<file path="config.mk">
export PLATFORM = asap7
export DESIGN_NAME = branch_sequencer
export DESIGN_NICKNAME = d
export VERILOG_FILES = /design/src/rtl/branch_pkg.sv /design/src/rtl/branch_cond_eval.sv /design/src/rtl/branch_sequencer.sv
export SDC_FILE = /design/constraint.sdc
export NUM_CORES = 1
export LEC_CHECK = 0
export ABC_AREA = 1
export BUFFER_PORTS_ARGS = -buffer_cell BUFx3_ASAP7_75t_R
export CORE_MARGIN = 1.5
export CORE_UTILIZATION = 50
export CORNER = BC
export CTS_BUF_LIST = BUFx8_ASAP7_75t_R
export CTS_CLUSTER_DIAMETER = 8
export DETAILED_ROUTE_END_ITERATION = 10
export PLACE_DENSITY = 0.91
export SETUP_SLACK_MARGIN = 50.0
export SYNTH_ARGS = -nofsm -noshare
export SYNTH_HDL_FRONTEND = slang
export SYNTH_HIERARCHICAL = 1
export SYNTH_MINIMUM_KEEP_SIZE = 0
export SYNTH_SLANG_ARGS = --single-unit
</file>
<file path="constraint.sdc">
# times in ps, capacitances in fF
create_clock -name clock -period 310 [get_ports clock]
set_clock_uncertainty 20 [all_clocks]
set_input_delay 31 -clock clock [delete_from_list [all_inputs] [get_ports clock]]
set_output_delay 31 -clock clock [all_outputs]
set_load 2 [all_outputs]
</file>
<file path="src/rtl/branch_pkg.sv">
// ============================================================================
// Module : branch_pkg
// Brief  : Shared constants, encodings and decode helper for the branch
//          sequencer: opcodes, state/class enums, Psel codes, field offsets.
// Rev    : 1.0  initial release
// ============================================================================
`default_nettype none

package branch_pkg;

    localparam int CW_WIDTH = 31;

    // Control word field offsets, LSB first
    localparam int OFS_SL     = 0;
    localparam int OFS_PCSEL  = 1;
    localparam int OFS_BSEL   = 2;
    localparam int OFS_EN_PC  = 3;
    localparam int OFS_EN_B   = 4;
    localparam int OFS_EN_ALU = 5;
    localparam int OFS_EN_MEM = 6;
    localparam int OFS_RAMW   = 7;
    localparam int OFS_REGW   = 8;
    localparam int OFS_FSEL   = 9;
    localparam int OFS_SB     = 14;
    localparam int OFS_SA     = 19;
    localparam int OFS_DA     = 24;
    localparam int OFS_PSEL   = 29;

    localparam logic [1:0] PSEL_HOLD = 2'b00;
    localparam logic [1:0] PSEL_INC4 = 2'b01;
    localparam logic [1:0] PSEL_ABUS = 2'b10;
    localparam logic [1:0] PSEL_REL  = 2'b11;

    localparam logic [4:0] FSEL_OR = 5'b00100;

    localparam logic [5:0]  OPC_B     = 6'b000101;
    localparam logic [5:0]  OPC_BL    = 6'b100101;
    localparam logic [7:0]  OPC_BCOND = 8'b01010100;
    localparam logic [7:0]  OPC_CBZ   = 8'b10110100;
    localparam logic [7:0]  OPC_CBNZ  = 8'b10110101;
    localparam logic [21:0] OPC_BR    = 22'b1101011000011111000000;

    typedef enum logic [2:0] {
        ST_IDLE = 3'd0,
        ST_LINK = 3'd1,
        ST_TEST = 3'd2,
        ST_EXEC = 3'd3,
        ST_ILL  = 3'd4
    } state_t;

    typedef enum logic [2:0] {
        CLS_B     = 3'd0,
        CLS_BL    = 3'd1,
        CLS_BCOND = 3'd2,
        CLS_CB    = 3'd3,
        CLS_BR    = 3'd4,
        CLS_ILL   = 3'd5
    } class_t;

    // NOP: PC hold, all register selects parked on the zero register
    function automatic logic [CW_WIDTH-1:0] make_nop(input logic [4:0] zero_reg);
        logic [CW_WIDTH-1:0] cw;
        cw = '0;
        cw[OFS_DA +: 5] = zero_reg;
        cw[OFS_SA +: 5] = zero_reg;
        cw[OFS_SB +: 5] = zero_reg;
        return cw;
    endfunction

    localparam logic [CW_WIDTH-1:0] CW_NOP = make_nop(5'd31);

    function automatic class_t decode_class(input logic [31:0] ins);
        class_t c;
        c = CLS_ILL;
        if (ins[31:26] == OPC_B) begin
            c = CLS_B;
        end else if (ins[31:26] == OPC_BL) begin
            c = CLS_BL;
        end else if (ins[31:24] == OPC_BCOND) begin
            c = CLS_BCOND;
        end else if ((ins[31:24] == OPC_CBZ) || (ins[31:24] == OPC_CBNZ)) begin
            c = CLS_CB;
        end else if ((ins[31:10] == OPC_BR) && (ins[4:0] == 5'd0)) begin
            c = CLS_BR;
        end
        return c;
    endfunction

endpackage

`default_nettype wire

</file>
<file path="src/rtl/branch_cond_eval.sv">
// ============================================================================
// Module : branch_cond_eval
// Brief  : Combinational ARMv8 condition-code evaluator, status = {V,C,Z,N}.
// Rev    : 1.0  initial release
// ============================================================================
`default_nettype none

module branch_cond_eval (
    input  logic [3:0] i_cond,
    input  logic [3:0] i_status,
    output logic       o_cond_true
);

    logic w_v;
    logic w_c;
    logic w_z;
    logic w_n;
    logic w_base;

    assign w_v = i_status[3];
    assign w_c = i_status[2];
    assign w_z = i_status[1];
    assign w_n = i_status[0];

    always_comb begin
        w_base = 1'b1;
        case (i_cond[3:1])
            3'b000:  w_base = w_z;
            3'b001:  w_base = w_c;
            3'b010:  w_base = w_n;
            3'b011:  w_base = w_v;
            3'b100:  w_base = w_c & ~w_z;
            3'b101:  w_base = (w_n == w_v);
            3'b110:  w_base = ~w_z & (w_n == w_v);
            default: w_base = 1'b1;
        endcase
    end

    // NV (1111) is architecturally "always", so it escapes the inversion
    assign o_cond_true = (i_cond[0] && (i_cond != 4'b1111)) ? ~w_base : w_base;

endmodule

`default_nettype wire

</file>
<file path="src/rtl/branch_sequencer.sv">
// ============================================================================
// Module : branch_sequencer
// Brief  : Multi-cycle control unit for B, BL, B.cond, CBZ, CBNZ and BR.
// Rev    : 1.0  initial release
// ============================================================================
`default_nettype none

module branch_sequencer
    import branch_pkg::*;
#(
    parameter int unsigned DATA_WIDTH   = 64,
    parameter logic [4:0]  LINK_REG     = 5'd30,
    parameter logic [4:0]  ZERO_REG     = 5'd31,
    parameter bit          ENABLE_BCOND = 1'b1
) (
    input  logic                  clock,
    input  logic                  reset,
    input  logic                  start,
    input  logic [31:0]           instruction,
    input  logic [3:0]            status,
    output logic [CW_WIDTH-1:0]   control_word,
    output logic [DATA_WIDTH-1:0] K,
    output logic                  busy,
    output logic                  done,
    output logic                  taken,
    output logic                  illegal
);

    state_t r_state;
    state_t w_next;

    logic [31:0] r_instr;
    logic [3:0]  r_status;

    class_t w_cls_in;
    class_t w_cls;
    logic   w_cond_true;

    logic [CW_WIDTH-1:0]   w_cw;
    logic [DATA_WIDTH-1:0] w_k;
    logic                  w_done;
    logic                  w_taken;
    logic                  w_illegal;

    always_comb begin
        w_cls_in = decode_class(instruction);
        if (!ENABLE_BCOND && (w_cls_in == CLS_BCOND)) begin
            w_cls_in = CLS_ILL;
        end
        w_cls = decode_class(r_instr);
        if (!ENABLE_BCOND && (w_cls == CLS_BCOND)) begin
            w_cls = CLS_ILL;
        end
    end

    generate
        if (ENABLE_BCOND) begin : g_bcond
            branch_cond_eval u_cond_eval (
                .i_cond      (r_instr[3:0]),
                .i_status    (r_status),
                .o_cond_true (w_cond_true)
            );
        end else begin : g_no_bcond
            assign w_cond_true = 1'b0;
        end
    endgenerate

    // State, instruction latch and the status snapshot used by B.cond
    always_ff @(posedge clock) begin
        if (!reset) begin
            r_state  <= ST_IDLE;
            r_instr  <= '0;
            r_status <= '0;
        end else begin
            r_state <= w_next;
            if ((r_state == ST_IDLE) && start) begin
                r_instr  <= instruction;
                r_status <= status;
            end
        end
    end

    always_comb begin
        w_next = r_state;
        case (r_state)
            ST_IDLE: begin
                if (start) begin
                    case (w_cls_in)
                        CLS_BL:  w_next = ST_LINK;
                        CLS_CB:  w_next = ST_TEST;
                        CLS_ILL: w_next = ST_ILL;
                        default: w_next = ST_EXEC;
                    endcase
                end
            end
            ST_LINK: w_next = ST_EXEC;
            ST_TEST: w_next = ST_EXEC;
            ST_EXEC: w_next = ST_IDLE;
            ST_ILL:  w_next = ST_IDLE;
            default: w_next = ST_IDLE;
        endcase
    end

    always_comb begin
        w_cw      = make_nop(ZERO_REG);
        w_done    = 1'b0;
        w_taken   = 1'b0;
        w_illegal = 1'b0;
        case (r_state)
            ST_LINK: begin
                w_cw[OFS_DA +: 5] = LINK_REG;
                w_cw[OFS_EN_PC]   = 1'b1;
                w_cw[OFS_REGW]    = 1'b1;
            end
            ST_TEST: begin
                // OR Rt with zero purely to refresh Z in the status register
                w_cw[OFS_SA +: 5]   = ZERO_REG;
                w_cw[OFS_SB +: 5]   = r_instr[4:0];
                w_cw[OFS_FSEL +: 5] = FSEL_OR;
                w_cw[OFS_SL]        = 1'b1;
            end
            ST_EXEC: begin
                w_cw[OFS_PCSEL] = 1'b1;
                w_done          = 1'b1;
                case (w_cls)
                    CLS_B, CLS_BL: w_cw[OFS_PSEL +: 2] = PSEL_REL;
                    CLS_BR: begin
                        w_cw[OFS_SA +: 5]   = r_instr[9:5];
                        w_cw[OFS_PSEL +: 2] = PSEL_ABUS;
                    end
                    CLS_BCOND: w_cw[OFS_PSEL +: 2] = w_cond_true ? PSEL_REL : PSEL_INC4;
                    // Live Z: TEST has just reloaded status from Rt
                    CLS_CB:    w_cw[OFS_PSEL +: 2] = {status[1] ^ r_instr[24], 1'b1};
                    default:   w_cw[OFS_PSEL +: 2] = PSEL_INC4;
                endcase
                w_taken = w_cw[OFS_PSEL + 1];
            end
            ST_ILL: begin
                w_cw[OFS_PSEL +: 2] = PSEL_INC4;
                w_illegal           = 1'b1;
            end
            default: ;
        endcase
    end

    always_comb begin
        w_k = '0;
        case (w_cls)
            CLS_B, CLS_BL:     w_k = {{(DATA_WIDTH-26){r_instr[25]}}, r_instr[25:0]};
            CLS_BCOND, CLS_CB: w_k = {{(DATA_WIDTH-19){r_instr[23]}}, r_instr[23:5]};
            default:           w_k = '0;
        endcase
    end

    assign control_word = w_cw;
    assign K            = w_k;
    assign busy         = (r_state != ST_IDLE);
    assign done         = w_done;
    assign taken        = w_taken;
    assign illegal      = w_illegal;

endmodule

`default_nettype wire

</file>
After elaboration in Yosys (flattened, before gate mapping)
Index checks and enable logic that the tools add are counted.
Storage, ports and cells
  bits in read-only memories: 0
  word-level logic and storage cells: 83
  memories: 0
  flip-flop bits (word level): 39
  bits in writable memories: 0
  latch bits: 0
  output and inout port bits: 99
Cells by class
  div/mod/pow operators: 0
  add/sub/neg operators: 0
  $lt $le $gt $ge: 0
  bitwise gates (word level): 5
  reductions and logical operators: 15
  mux-type cells: 28
  multipliers: 0
  equal/unequal tests: 32
  shifts and indexed selects: 0
Operators with widths (number)
  $pmux W64 S2: 1
  $eq A22 B22 Y1 const B: 2
  $eq A8 B8 Y1 const B: 4
  $mux W3: 9
  $eq A3 B2 Y1 const B: 7
  $eq A3 B3 Y1 const B: 6
  $eq A8 B7 Y1 const B: 2
  $eq A3 B1 Y1 const B: 4
  $eq A6 B3 Y1 const B: 2
  $eq A6 B6 Y1 const B: 2
  $logic_not A5 Y1: 2
  $mux W10: 1
  $mux W5: 2
  $logic_not A3 Y1: 3
  $mux W1: 9
  $pmux W3 S3: 1
  $pmux W2 S4: 1
  $pmux W1 S7: 1
  $pmux W3 S2: 1
  $reduce_or A2 Y1: 3
  $logic_and A1 B1 Y1: 4
  $ne A4 B4 Y1 const B: 1
  $pmux W2 S2: 1
  $reduce_bool A3 Y1: 1
  other kinds (7): 10

Depth between registers and ports, before layout
Gate-level depths: netlist of the first run.
  depth after elaboration: 11
  depth in mapped cells: 11
  mapped depth without buffers: 10

By module
Netlist of the first run, hierarchy kept.
Modules (own cells, without submodules)
  branch_sequencer: instances 1, area an instance 39.279 µm², cells each 352
  branch_cond_eval: instances 1, area an instance 2.479 µm², cells each 24

Worst setup path before layout of the first run
OpenSTA, ideal clock, no wires.
  kind: reg-to-output
  start: register r_instr[30]
  end: output port K[26]
  cell stages (with the launch flop): 9
  arrival time: 222.8 ps
  required time: 259.0 ps
  setup slack: 36.2 ps
  cells stage by stage: DFFHQNx1 -> INVx4 -> NOR2x1 -> NAND3x1 -> OAI21x1 -> NAND2x2 -> NOR2x2 -> AO21x2 -> BUFx2
On the way
  word-level cells in the longest chain between the ends: 10
  elaborated cells on any way between the ends: 20
  classes of those cells: eq/ne: 9; mux: 6; reduce/logical: 5
Ends and longest elaborated chain
  start, declared: line branch_sequencer.sv:32  | logic [31:0] r_instr;
  start signal, assigned: line branch_sequencer.sv:77  | r_instr <= instruction;
  $eq A22 B22 Y1: line branch_pkg.sv:83  | end else if ((ins[31:10] == OPC_BR) && (ins[4:0] == 5'd0)) begin
  $logic_and A1 B1 Y1: line branch_pkg.sv:83
  $mux W1: line branch_pkg.sv:83
  $mux W3: line branch_pkg.sv:81  | end else if ((ins[31:24] == OPC_CBZ) || (ins[31:24] == OPC_CBNZ)) begin
  $mux W3: line branch_pkg.sv:79  | end else if (ins[31:24] == OPC_BCOND) begin
  $mux W3: line branch_pkg.sv:77  | end else if (ins[31:26] == OPC_BL) begin
  $mux W3 (*): line branch_pkg.sv:75  | if (ins[31:26] == OPC_B) begin
  $eq A3 B2 Y1, or another cell as far along: line branch_sequencer.sv:148  | case (w_cls)
  $reduce_or A2 Y1: line branch_sequencer.sv:148
  $pmux W64 S2 (*): line branch_sequencer.sv:148
  end, declared: line branch_sequencer.sv:22  | output logic [DATA_WIDTH-1:0] K,
Mark *: on every way between the ends. The rest lies on a longest branch, timed or not.

Worst setup path in the final report of the first run
  start: register r_instr[30]
  end: output port K[15]
The elaborated chain is that of the path after synthesis.

==> results.toml, run 1 <==
[cells_and_area]
area_growth_syn_to_layout_pct = 38.3
drive_above_1_share_pct = 54.2
antenna_cells = 0
fill_cells = 392
layout.nets = 560

[power]
p_leak_nw = 42.1
internal-power_w = 0.000398
pwr-share-comb_pct = 32.9
irDropWorstVdd_v = 0.00287
pwr-share-clk_pct = 26.7
powerDensity_nw_per_um2 = 10100
switchingPower_w = 0.000185
finalPower_w = 0.000583
netSwitchingFraction_pct = 31.8
pwr-share-seq_pct = 40.4

[worst_setup_path]
start_kind = "flip-flop"
end_kind = "output pin"
critPathMaxFanout = 8
slowest_stage = "DFFHQNx2"
worstPathArrival_ps = 224
cp.buffers_inverters = 5
cpLargestDelayFamily = "buffers and inverters"
setup.worst_path.class = "flip-flop to output pin"
cp_cell_sequence = "INVx4 > NOR2x2 > NAND3x1 > OAI21x1 > BUFx6f > BUFx3 > BUFx6f > AO32x1 > BUFx3"
slowest_delay_ps = 50
critPathRequiredTime_ps = 259

[clock_network]
numCtsBuffers = 5
cts_max_level = 2
root_buffer = "BUFx8"
cts_sinks = 39
path_clk_slew_ps = 13
insertion_delay_ps = 36
cts_tree = "done"
cts_buffer_depth = 2

[yosys]
yosys_warnings = 33
synth-main-ff-cell = "DFFHQNx1"
syn_area_per_cell_sq_um = 0.111
synth_most_common_cell = "BUFx2"
syn_area_sq_um = 41.8
ys_async_sr_fraction_pct = 0
ys_seq_elements = 39
syn-instance-count = 376
ys_top_cells_by_area = "DFFHQNx1 (27%), NAND2x1 (13%), BUFx2 (12%)"
yosysTopAreaCell = "DFFHQNx1"
ys_types = 32
synth_top_cell_area_share_pct = 27.2
synth-seq-area-share_pct = 27.2
synthTopCellsByCount = "BUFx2 (66), NAND2x1 (61), INVx1 (46)"

[sta]
rsz0062_at_grt = "true"
timing.final.ws_setup_ps = 35.1
fmax_mhz = 3640
worst_pin_slew_ps = 98.5
slew_headroom_pct = 69.2
hold-worst-slack_ps = 2.36
finalCriticalPeriod_ps = 275
period_share_pct = 88.7
final.setup.tns_ps = 0
setup_viol = 0
drv_slew = 0
finalHoldViolCount = 0

[route]
antenna_left = 0
dr_total_vias = 3815
vias_per_cell = 6.49
drcViolationCount = 0
dr.pass1.iters = 4
wl_per_cell_um = 1.96
drt-total-wl_mm = 1.16
drt_iter0_markers = 75

[place]
hpwl_um = 831
portBuffers = 124
pre_cts_ws_ps = 35.6
routabilityCongestion = 0.548

[flow_run]
cap_violations = 0

[global_route]
grt_use_total_pct = 9.06
grt_max_degree = 73
grt_pass1_wl_mm = 1.77
grt-ovfl-total = 0
grt_pass1_vias = 3598

[die]
core.rowCount = 33
start_util_pct = 51.4
dieArea_sq_um = 147
core-area_sq_um = 81.3
die_h_um = 12.1
ioPinCount = 138
die_w_um = 12.1

[status]
status = "completed"

[hold_path]
hp-class = "primary input to flip-flop"
==> cells by family after synthesis <==
kind of cell           share of synthesized area, %
AO/OA/AOI/OAI                                  23.8
XOR/XNOR                                      0.768
buffers and inverters                          17.9
flip-flops                                     27.2
other                                         0.209
AND/OR/NAND/NOR                                30.0
==> placed cells by master (no fill, tap or decap), types with 9 or more instances in the layout <==
cell	netlist	layout
BUFx3	4	147
NAND2x1	61	60
INVx1	46	44
OA211x2	36	36
BUFx2	66	36
DFFHQNx1	39	32
NOR2x1	24	23
AO32x1	16	16
AO21x2	7	14
NAND3x1	12	12
OAI21x1	10	10
AOI21x1	9	9
TIELOx1	1	9
==> through the flow <==
stage | cells | cell area [sq um] | util [%]
after floorplan | 387 | 42.3 | -
after global placement | 511 | 50.3 | 61.9
after detailed placement | 511 | 50.3 | 61.9
after CTS | 582 | 57.1 | 70.2
after global routing | 588 | 57.8 | 71.0
final | 588 | 57.8 | 71.0
==> power by group through the flow <==
stage / combinational, W / sequential [W] / clock, W
after global placement: 0.000151 / 0.000242 / 0
after floorplan: 0.000124 / 0.000240 / 0
final: 0.000192 / 0.000236 / 0.000156
after CTS: 0.000184 / 0.000235 / 0.000156
after detailed placement: 0.000153 / 0.000242 / 0
after global routing: 0.000199 / 0.000237 / 0.000162
==> path summary, 6_finish.rpt <==
check | from | endpoint | slack [ps] | cells past startpoint
hold reg to reg | r_status[1] | r_status[1] | 37 | 2
hold / removal | start | r_state[2] | 2 | 4
setup reg to reg | r_state[1] | r_instr[10] | 94 | 5
setup / recovery | r_instr[30] | K[15] | 35 | 9
==> layout make-up <==
class | count | area [sq um] | area share (%)
inverter | 51 | 2.41 | 4.16
tie | 13 | 0.569 | 0.984
sequential | 39 | 11.5 | 19.9
tap | 66 | 1.92 | 3.33
timing repair buffer | 189 | 16.3 | 28.3
clock buffer | 6 | 1.05 | 1.82
multi-input combinational | 222 | 23.9 | 41.4
clock inverter | 2 | 0.102 | 0.177
==> metal layers <==
metal	vias up	GRT usage, %	routed length (um)
M7	-	0	0
M6	0	0	0
M5	0	2.59	45
M4	46	4.28	159
M3	292	16.8	509
M2	1992	20.6	440
M1	1485	-	-
==> worst reg2reg max path: cells and delay by family, from the launching register on <==
family	cells	stage delay (ps)
flip-flops	1	46
AO/OA/AOI/OAI	1	23
AND/OR/NAND/NOR	3	88
buffers and inverters	1	32
==> flip-flops by register name, summed over array words and instances (netlist names) <==
name / count
r_status: 4
r_state: 3
r_instr: 32
==> what timing repair did <==
item	4_1_cts	5_1_grt
endpoints found under the hold margin	35	1
pin swaps	5	12
setup buffers	21	3
resized for setup	23	7
cloned	7	2
hold buffers	35	1
endpoints found under the setup margin	53	71
No activity file was read; power rests on OpenSTA's default activity.
==> run 2: changes to the inputs <==
--- a/config.mk
+++ b/config.mk
@@ -17,6 +17,4 @@
 export SETUP_SLACK_MARGIN = 50.0
 export SYNTH_ARGS = -nofsm -noshare
 export SYNTH_HDL_FRONTEND = slang
-export SYNTH_HIERARCHICAL = 1
-export SYNTH_MINIMUM_KEEP_SIZE = 0
 export SYNTH_SLANG_ARGS = --single-unit
==> run 2 against run 1 <==
Total power shrank 5.8%. Final cell count shrank 2.7%. Largest cell class unchanged. Global-route usage grew 0.44 points. Critical path depth shrank 1. Worst setup slack gained 3.8 ps. Register-to-register slack lost 21 ps. Synthesized area is essentially flat. Synthesized cell count shrank 2.1%. Combinational power shrank 12%. First-iteration DRC count grew 110%. Wire length grew 4.2%. Clock-buffer cell count shrank 1. Critical path type unchanged.
==> results.toml, run 2 <==
[die]
dieArea_sq_um = 147
start_util_pct = 51.6
core-area_sq_um = 80.8
ioPinCount = 138
die_h_um = 12.1
die_w_um = 12.1
core.rowCount = 33

[route]
routed-wl-m4_um = 159
drcViolationCount = 0
drt_iter0_markers = 154
wl_per_cell_um = 2.10
drt-total-wl_mm = 1.20
vias_per_cell = 6.72
dr_total_vias = 3846
antenna_left = 0
dr_wl_m3_um = 574
wirelength_m2_um = 372
dr.pass1.iters = 4

[yosys]
ys_top_cells_by_area = "DFFHQNx1 (27%), NAND2x1 (12%), BUFx2 (11%)"
synth-xor-area-share_pct = 0.768
synth_most_common_cell = "BUFx2"
synth-seq-area-share_pct = 27.2
ys_async_sr_fraction_pct = 0
synth-main-ff-cell = "DFFHQNx1"
yosysTopAreaCell = "DFFHQNx1"
synthTopCellsByCount = "BUFx2 (65), NAND2x1 (56), INVx1 (47)"
synthAdderAreaFrac_pct = 0
ys_types = 32
ys_seq_elements = 39
synth_comb_area_leader = "simple AND/OR/NAND/NOR gates"
syn-instance-count = 368
syn_area_sq_um = 41.7
synth-compound-area-share_pct = 22.2
syn_area_per_cell_sq_um = 0.113
synth_top_cell_area_share_pct = 27.2
yosys_warnings = 1
synth-simple-area-share_pct = 29.0

[worst_setup_path]
cp.buffers_inverters = 3
cp_cell_sequence = "BUFx3 > AND4x1 > NAND2x1 > NAND2x2 > NAND2x2 > OAI21x1 > BUFx3 > BUFx3"
end_kind = "output pin"
critPathRequiredTime_ps = 259
setup.worst_path.class = "flip-flop to output pin"
crit_top_cell = "BUFx3"
r2r-end = "r_status[3]"
reg2regPathDepth = 6
cpLargestDelayFamily = "simple AND/OR/NAND/NOR gates"
critPathMaxFanout = 5
worstPathArrival_ps = 220
r2r-start = "r_state[2]"
slowest_stage = "DFFHQNx1"
start_kind = "flip-flop"
rrSetupSlack_ps = 74
slowest_delay_ps = 43

[global_route]
grt_use_total_pct = 9.50
top_usage_layer = "M3"
use_m2_pct = 19.0
grt-ovfl-total = 0
grt_max_degree = 73
use_m4_pct = 3.40
grt_pass1_wl_mm = 1.84
use_m3_pct = 19.4
grt_pass1_vias = 3656

[sta]
worst_pin_slew_ps = 148
timing.final.ws_setup_ps = 39.0
period_share_pct = 87.4
rsz0062_at_grt = "true"
drv_slew = 0
finalHoldViolCount = 0
setup_viol = 0
final.setup.tns_ps = 0
fmax_mhz = 3690
slew_headroom_pct = 53.8
finalCriticalPeriod_ps = 271

[power]
p_leak_nw = 41.3
powerDensity_nw_per_um2 = 9720
irDropWorstVdd_v = 0.00288

[cells_and_area]
area_growth_syn_to_layout_pct = 35.3
layout.cells.non_filler = 572
largest_reg_flops = 32
layout_commonest_cell = "BUFx3"
layout.nets = 544
antenna_cells = 0
largest-register = "r_instr"
final_cell_mix = "BUFx3 (143), NAND2x1 (55), INVx1 (49), OA211x2 (36), BUFx2 (36)"
reg_top3 = "r_instr (32), r_status (4), r_state (3)"
fin_util_pct = 69.9
drive_above_1_share_pct = 51.8

[hold_path]
hp-class = "primary input to flip-flop"
whs_path_depth = 4
min_to = "r_state[2]"
hp-start = "start"

[place]
hpwl_um = 830
dp.cells = 498
pre_cts_ws_ps = 26.1
routabilityCongestion = 0.566
portBuffers = 124

[clock_network]
root_buffer = "BUFx8"
path_clk_slew_ps = 12
cts_sinks = 39
cts_max_level = 2
insertion_delay_ps = 36
cts_tree = "done"
cts_buffer_depth = 2
numCtsBuffers = 5

[status]
status = "completed"

[flow_run]
cap_violations = 0
==> run 2: kinds of logic (layout without fill, tap and decap cells) <==
family | after synthesis | count (layout)
buffers and inverters | 126 | 249
AND/OR/NAND/NOR | 119 | 120
AO/OA/AOI/OAI | 80 | 83
flip-flops | 39 | 39
other | 2 | 13
XOR/XNOR | 2 | 2
==> run 2: where the power goes <==
group          total [W]  leakage (nW)  switching, W  internal, W
registers       0.000239          6.48     0.0000245     0.000215
logic           0.000169          34.0     0.0000837    0.0000850
clock network   0.000141         0.826     0.0000656    0.0000756
==> run 2: worst register-to-register path, delay by kind of cell (launching register included) <==
kind	cells	stage delay, ps
AO/OA/AOI/OAI	1	23
buffers and inverters	2	42
AND/OR/NAND/NOR	3	91
flip-flops	1	53
==> run 2: how the worst max path moves through the flow <==
stage | start | end | slack (ps) | cells after the start
4_1_cts | r_instr[26] | K[62] | 43 | 9
2_1_floorplan | r_instr[28] | K[26] | 30 | 9
3_5_place_dp | r_instr[28] | K[60] | 26 | 8
6_report | r_instr[30] | K[62] | 39 | 8
3_3_place_gp | r_instr[28] | K[25] | 32 | 8
5_1_grt | r_instr[30] | K[49] | 35 | 8
==> run 2: through the flow <==
step           hold slack, ps  area, sq um  total power (W)
6_report                0.695         56.5         0.000549
5_1_grt                 0.728         56.5         0.000560
4_1_cts                 0.194         55.9         0.000541
3_5_place_dp             32.8         49.2         0.000381
3_3_place_gp             32.6         49.2         0.000379
2_1_floorplan            22.1         42.2         0.000357
==> run 2: layout make-up <==
type	instances	area, sq um
clock buffer	5	0.875
clock inverter	3	0.146
fill	380	24.3
inverter	50	2.30
multi-input combinational	205	22.4
sequential	39	11.4
tap	66	1.92
tie	13	0.569
timing repair buffer	191	16.8
==> run 2: repair_timing <==
action,4_1_cts,5_1_grt
setup endpoints to repair,72,71
hold buffers,36,0
gates resized for setup,24,1
pin swaps,7,5
cloned,4,1
setup buffers,20,5
hold endpoints to repair,36,0
==> run 2: routing by layer <==
metal / part of all wire [%] / vias up
M4: 13 / 111
M1: - / 1442
M3: 48 / 406
M2: 31 / 1887
M6: 0 / 0
M7: 0 / -
M5: 8.0 / 0
==> run 3: changes to the inputs <==
--- a/config.mk
+++ b/config.mk
@@ -8,12 +8,12 @@
 export ABC_AREA = 1
 export BUFFER_PORTS_ARGS = -buffer_cell BUFx3_ASAP7_75t_R
 export CORE_MARGIN = 1.5
-export CORE_UTILIZATION = 50
+export CORE_UTILIZATION = 40
 export CORNER = BC
 export CTS_BUF_LIST = BUFx8_ASAP7_75t_R
 export CTS_CLUSTER_DIAMETER = 8
 export DETAILED_ROUTE_END_ITERATION = 10
-export PLACE_DENSITY = 0.91
+export PLACE_DENSITY = 0.77
 export SETUP_SLACK_MARGIN = 50.0
 export SYNTH_ARGS = -nofsm -noshare
 export SYNTH_HDL_FRONTEND = slang
==> run 3 against run 2 <==
The flow now finishes with violations (negative hold slack). Sequential cell count unchanged. Sequential share of layout area increased by 0.099 points. Critical path depth increased by 1. Total power increased by 2.3%. Combinational power decreased by 4%. Non-clock buffer count decreased by 5.
==> results.toml, run 3 (same netlist as run 2, synthesis figures left out) <==
[global_route]
grt_use_total_pct = 7.76
grt_pass1_vias = 3459
grt_max_degree = 73
grt-ovfl-total = 0
grt_pass1_wl_mm = 1.78

[clock_network]
cts_max_level = 2
insertion_delay_ps = 37
numCtsBuffers = 5
root_buffer = "BUFx8"
cts_tree = "done"
path_clk_slew_ps = 13
cts_sinks = 39
cts_buffer_depth = 2

[route]
wl_per_cell_um = 1.98
dr.pass1.iters = 4
vias_per_cell = 6.43
wirelength_m2_um = 362
drt_iter0_markers = 101
dr_total_vias = 3693
routed-wl-m4_um = 121
drt-total-wl_mm = 1.13
dr_wl_m3_um = 576
top_layer = "M5"
antenna_left = 0
drcViolationCount = 0

[status]
violations = "negative hold slack"
status = "finished with violations"

[cells_and_area]
largest_reg_flops = 32
antenna_cells = 0
layout_commonest_cell = "BUFx3"
reg_top3 = "r_instr (32), r_status (4), r_state (3)"
layout.cells.non_filler = 574
drive_above_1_share_pct = 52.0
area_growth_syn_to_layout_pct = 34.9
largest-register = "r_instr"
fill_cells = 506
final_cell_mix = "BUFx3 (141), NAND2x1 (55), INVx1 (47), OA211x2 (36), BUFx2 (35)"
layout.nets = 538

[die]
ioPinCount = 138
core.rowCount = 37
dieArea_sq_um = 175
start_util_pct = 41.2
core-area_sq_um = 101
die_w_um = 13.2
die_h_um = 13.2

[sta]
rsz0062_at_grt = "true"
hold-worst-slack_ps = -0.680
setup_viol = 0
worst_pin_slew_ps = 120
period_share_pct = 87.1
fmax_mhz = 3700
slew_headroom_pct = 62.6
drv_slew = 0
finalCriticalPeriod_ps = 270
final.setup.tns_ps = 0
finalHoldViolCount = 1

[place]
hpwl_um = 849
dp.cells = 506
routabilityCongestion = 0.534
portBuffers = 124

[worst_setup_path]
worstPathArrival_ps = 219
setup.worst_path.class = "flip-flop to output pin"
end_kind = "output pin"
cpLargestDelayFamily = "simple AND/OR/NAND/NOR gates"
cp.buffers_inverters = 3
cp_cell_sequence = "INVx1 > AND3x4 > AND2x6 > NAND2x2 > NAND2x2 > NAND2x2 > OAI21x1 > BUFx3 > BUFx3"
rrSetupSlack_ps = 84
start_kind = "flip-flop"
critPathRequiredTime_ps = 259
crit_top_cell = "NAND2x2"
slowest_delay_ps = 40
critPathMaxFanout = 5
slowest_stage = "DFFHQNx1"

[power]
p_leak_nw = 40.7
powerDensity_nw_per_um2 = 9980
irDropWorstVdd_v = 0.00369

[hold_path]
hp-class = "primary input to flip-flop"

[flow_run]
cap_violations = 0
-- run 3: metrics by stage --
stage          instance area, sq um  hold WS [ps]  total power (W)  util [%]  setup WS [ps]
3_3_place_gp                   49.4          32.6         0.000380      48.7           31.1
2_1_floorplan                  42.2          22.1         0.000357         -           30.1
5_1_grt                        56.3        0.0682         0.000576      55.5           33.3
4_1_cts                        56.0         0.255         0.000559      55.2           41.5
6_report                       56.3        -0.680         0.000562      55.5           39.9
3_5_place_dp                   49.4          32.8         0.000381      48.7           25.3
-- run 3: layer usage --
| metal | track usage [%] | up-vias |
|---|---|---|
| M1 | - | 1428 |
| M2 | 15.9 | 1849 |
| M3 | 16.2 | 316 |
| M4 | 2.04 | 100 |
| M5 | 3.50 | 0 |
| M6 | 0 | 0 |
| M7 | 0 | - |
-- run 3: timing repair --
| item | in CTS | in global routing |
|---|---|---|
| endpoints found under the setup margin | 72 | 72 |
| cloned | 4 | 0 |
| gates resized for setup | 24 | 0 |
| hold buffers | 35 | 0 |
| setup buffers | 18 | 3 |
| endpoints found under the hold margin | 35 | 0 |
| pin swaps | 6 | 4 |
-- run 3: power by group --
part | switching [W] | internal (W)
logic | 0.0000803 | 0.0000830
clock network | 0.0000687 | 0.0000901
registers | 0.0000248 | 0.000215
-- run 3: final cells by class --
type                       count  area [sq um]  area share (%)
tie                           13         0.569            1.01
sequential                    39          11.5            20.4
tap                           74          2.16            3.83
clock buffer                   6          1.05            1.86
multi-input combinational    204          22.3            39.7
timing repair buffer         186          16.3            28.9
inverter                      50          2.30            4.09
clock inverter                 2         0.131           0.233
-- run 3: worst paths after layout --
kind | start | to | cells past startpoint
worst min register to register | r_instr[27] | r_instr[27] | 2
worst max-delay path | r_instr[26] | K[60] | 9
worst max register to register | r_state[2] | r_instr[20] | 6
worst min-delay path | start | r_state[2] | 4
-- run 3: worst min-delay path, stage by stage --
cell    delay (ps)
BUFx3           11
INVx1            6
OR4x1           12
NOR3x1           7
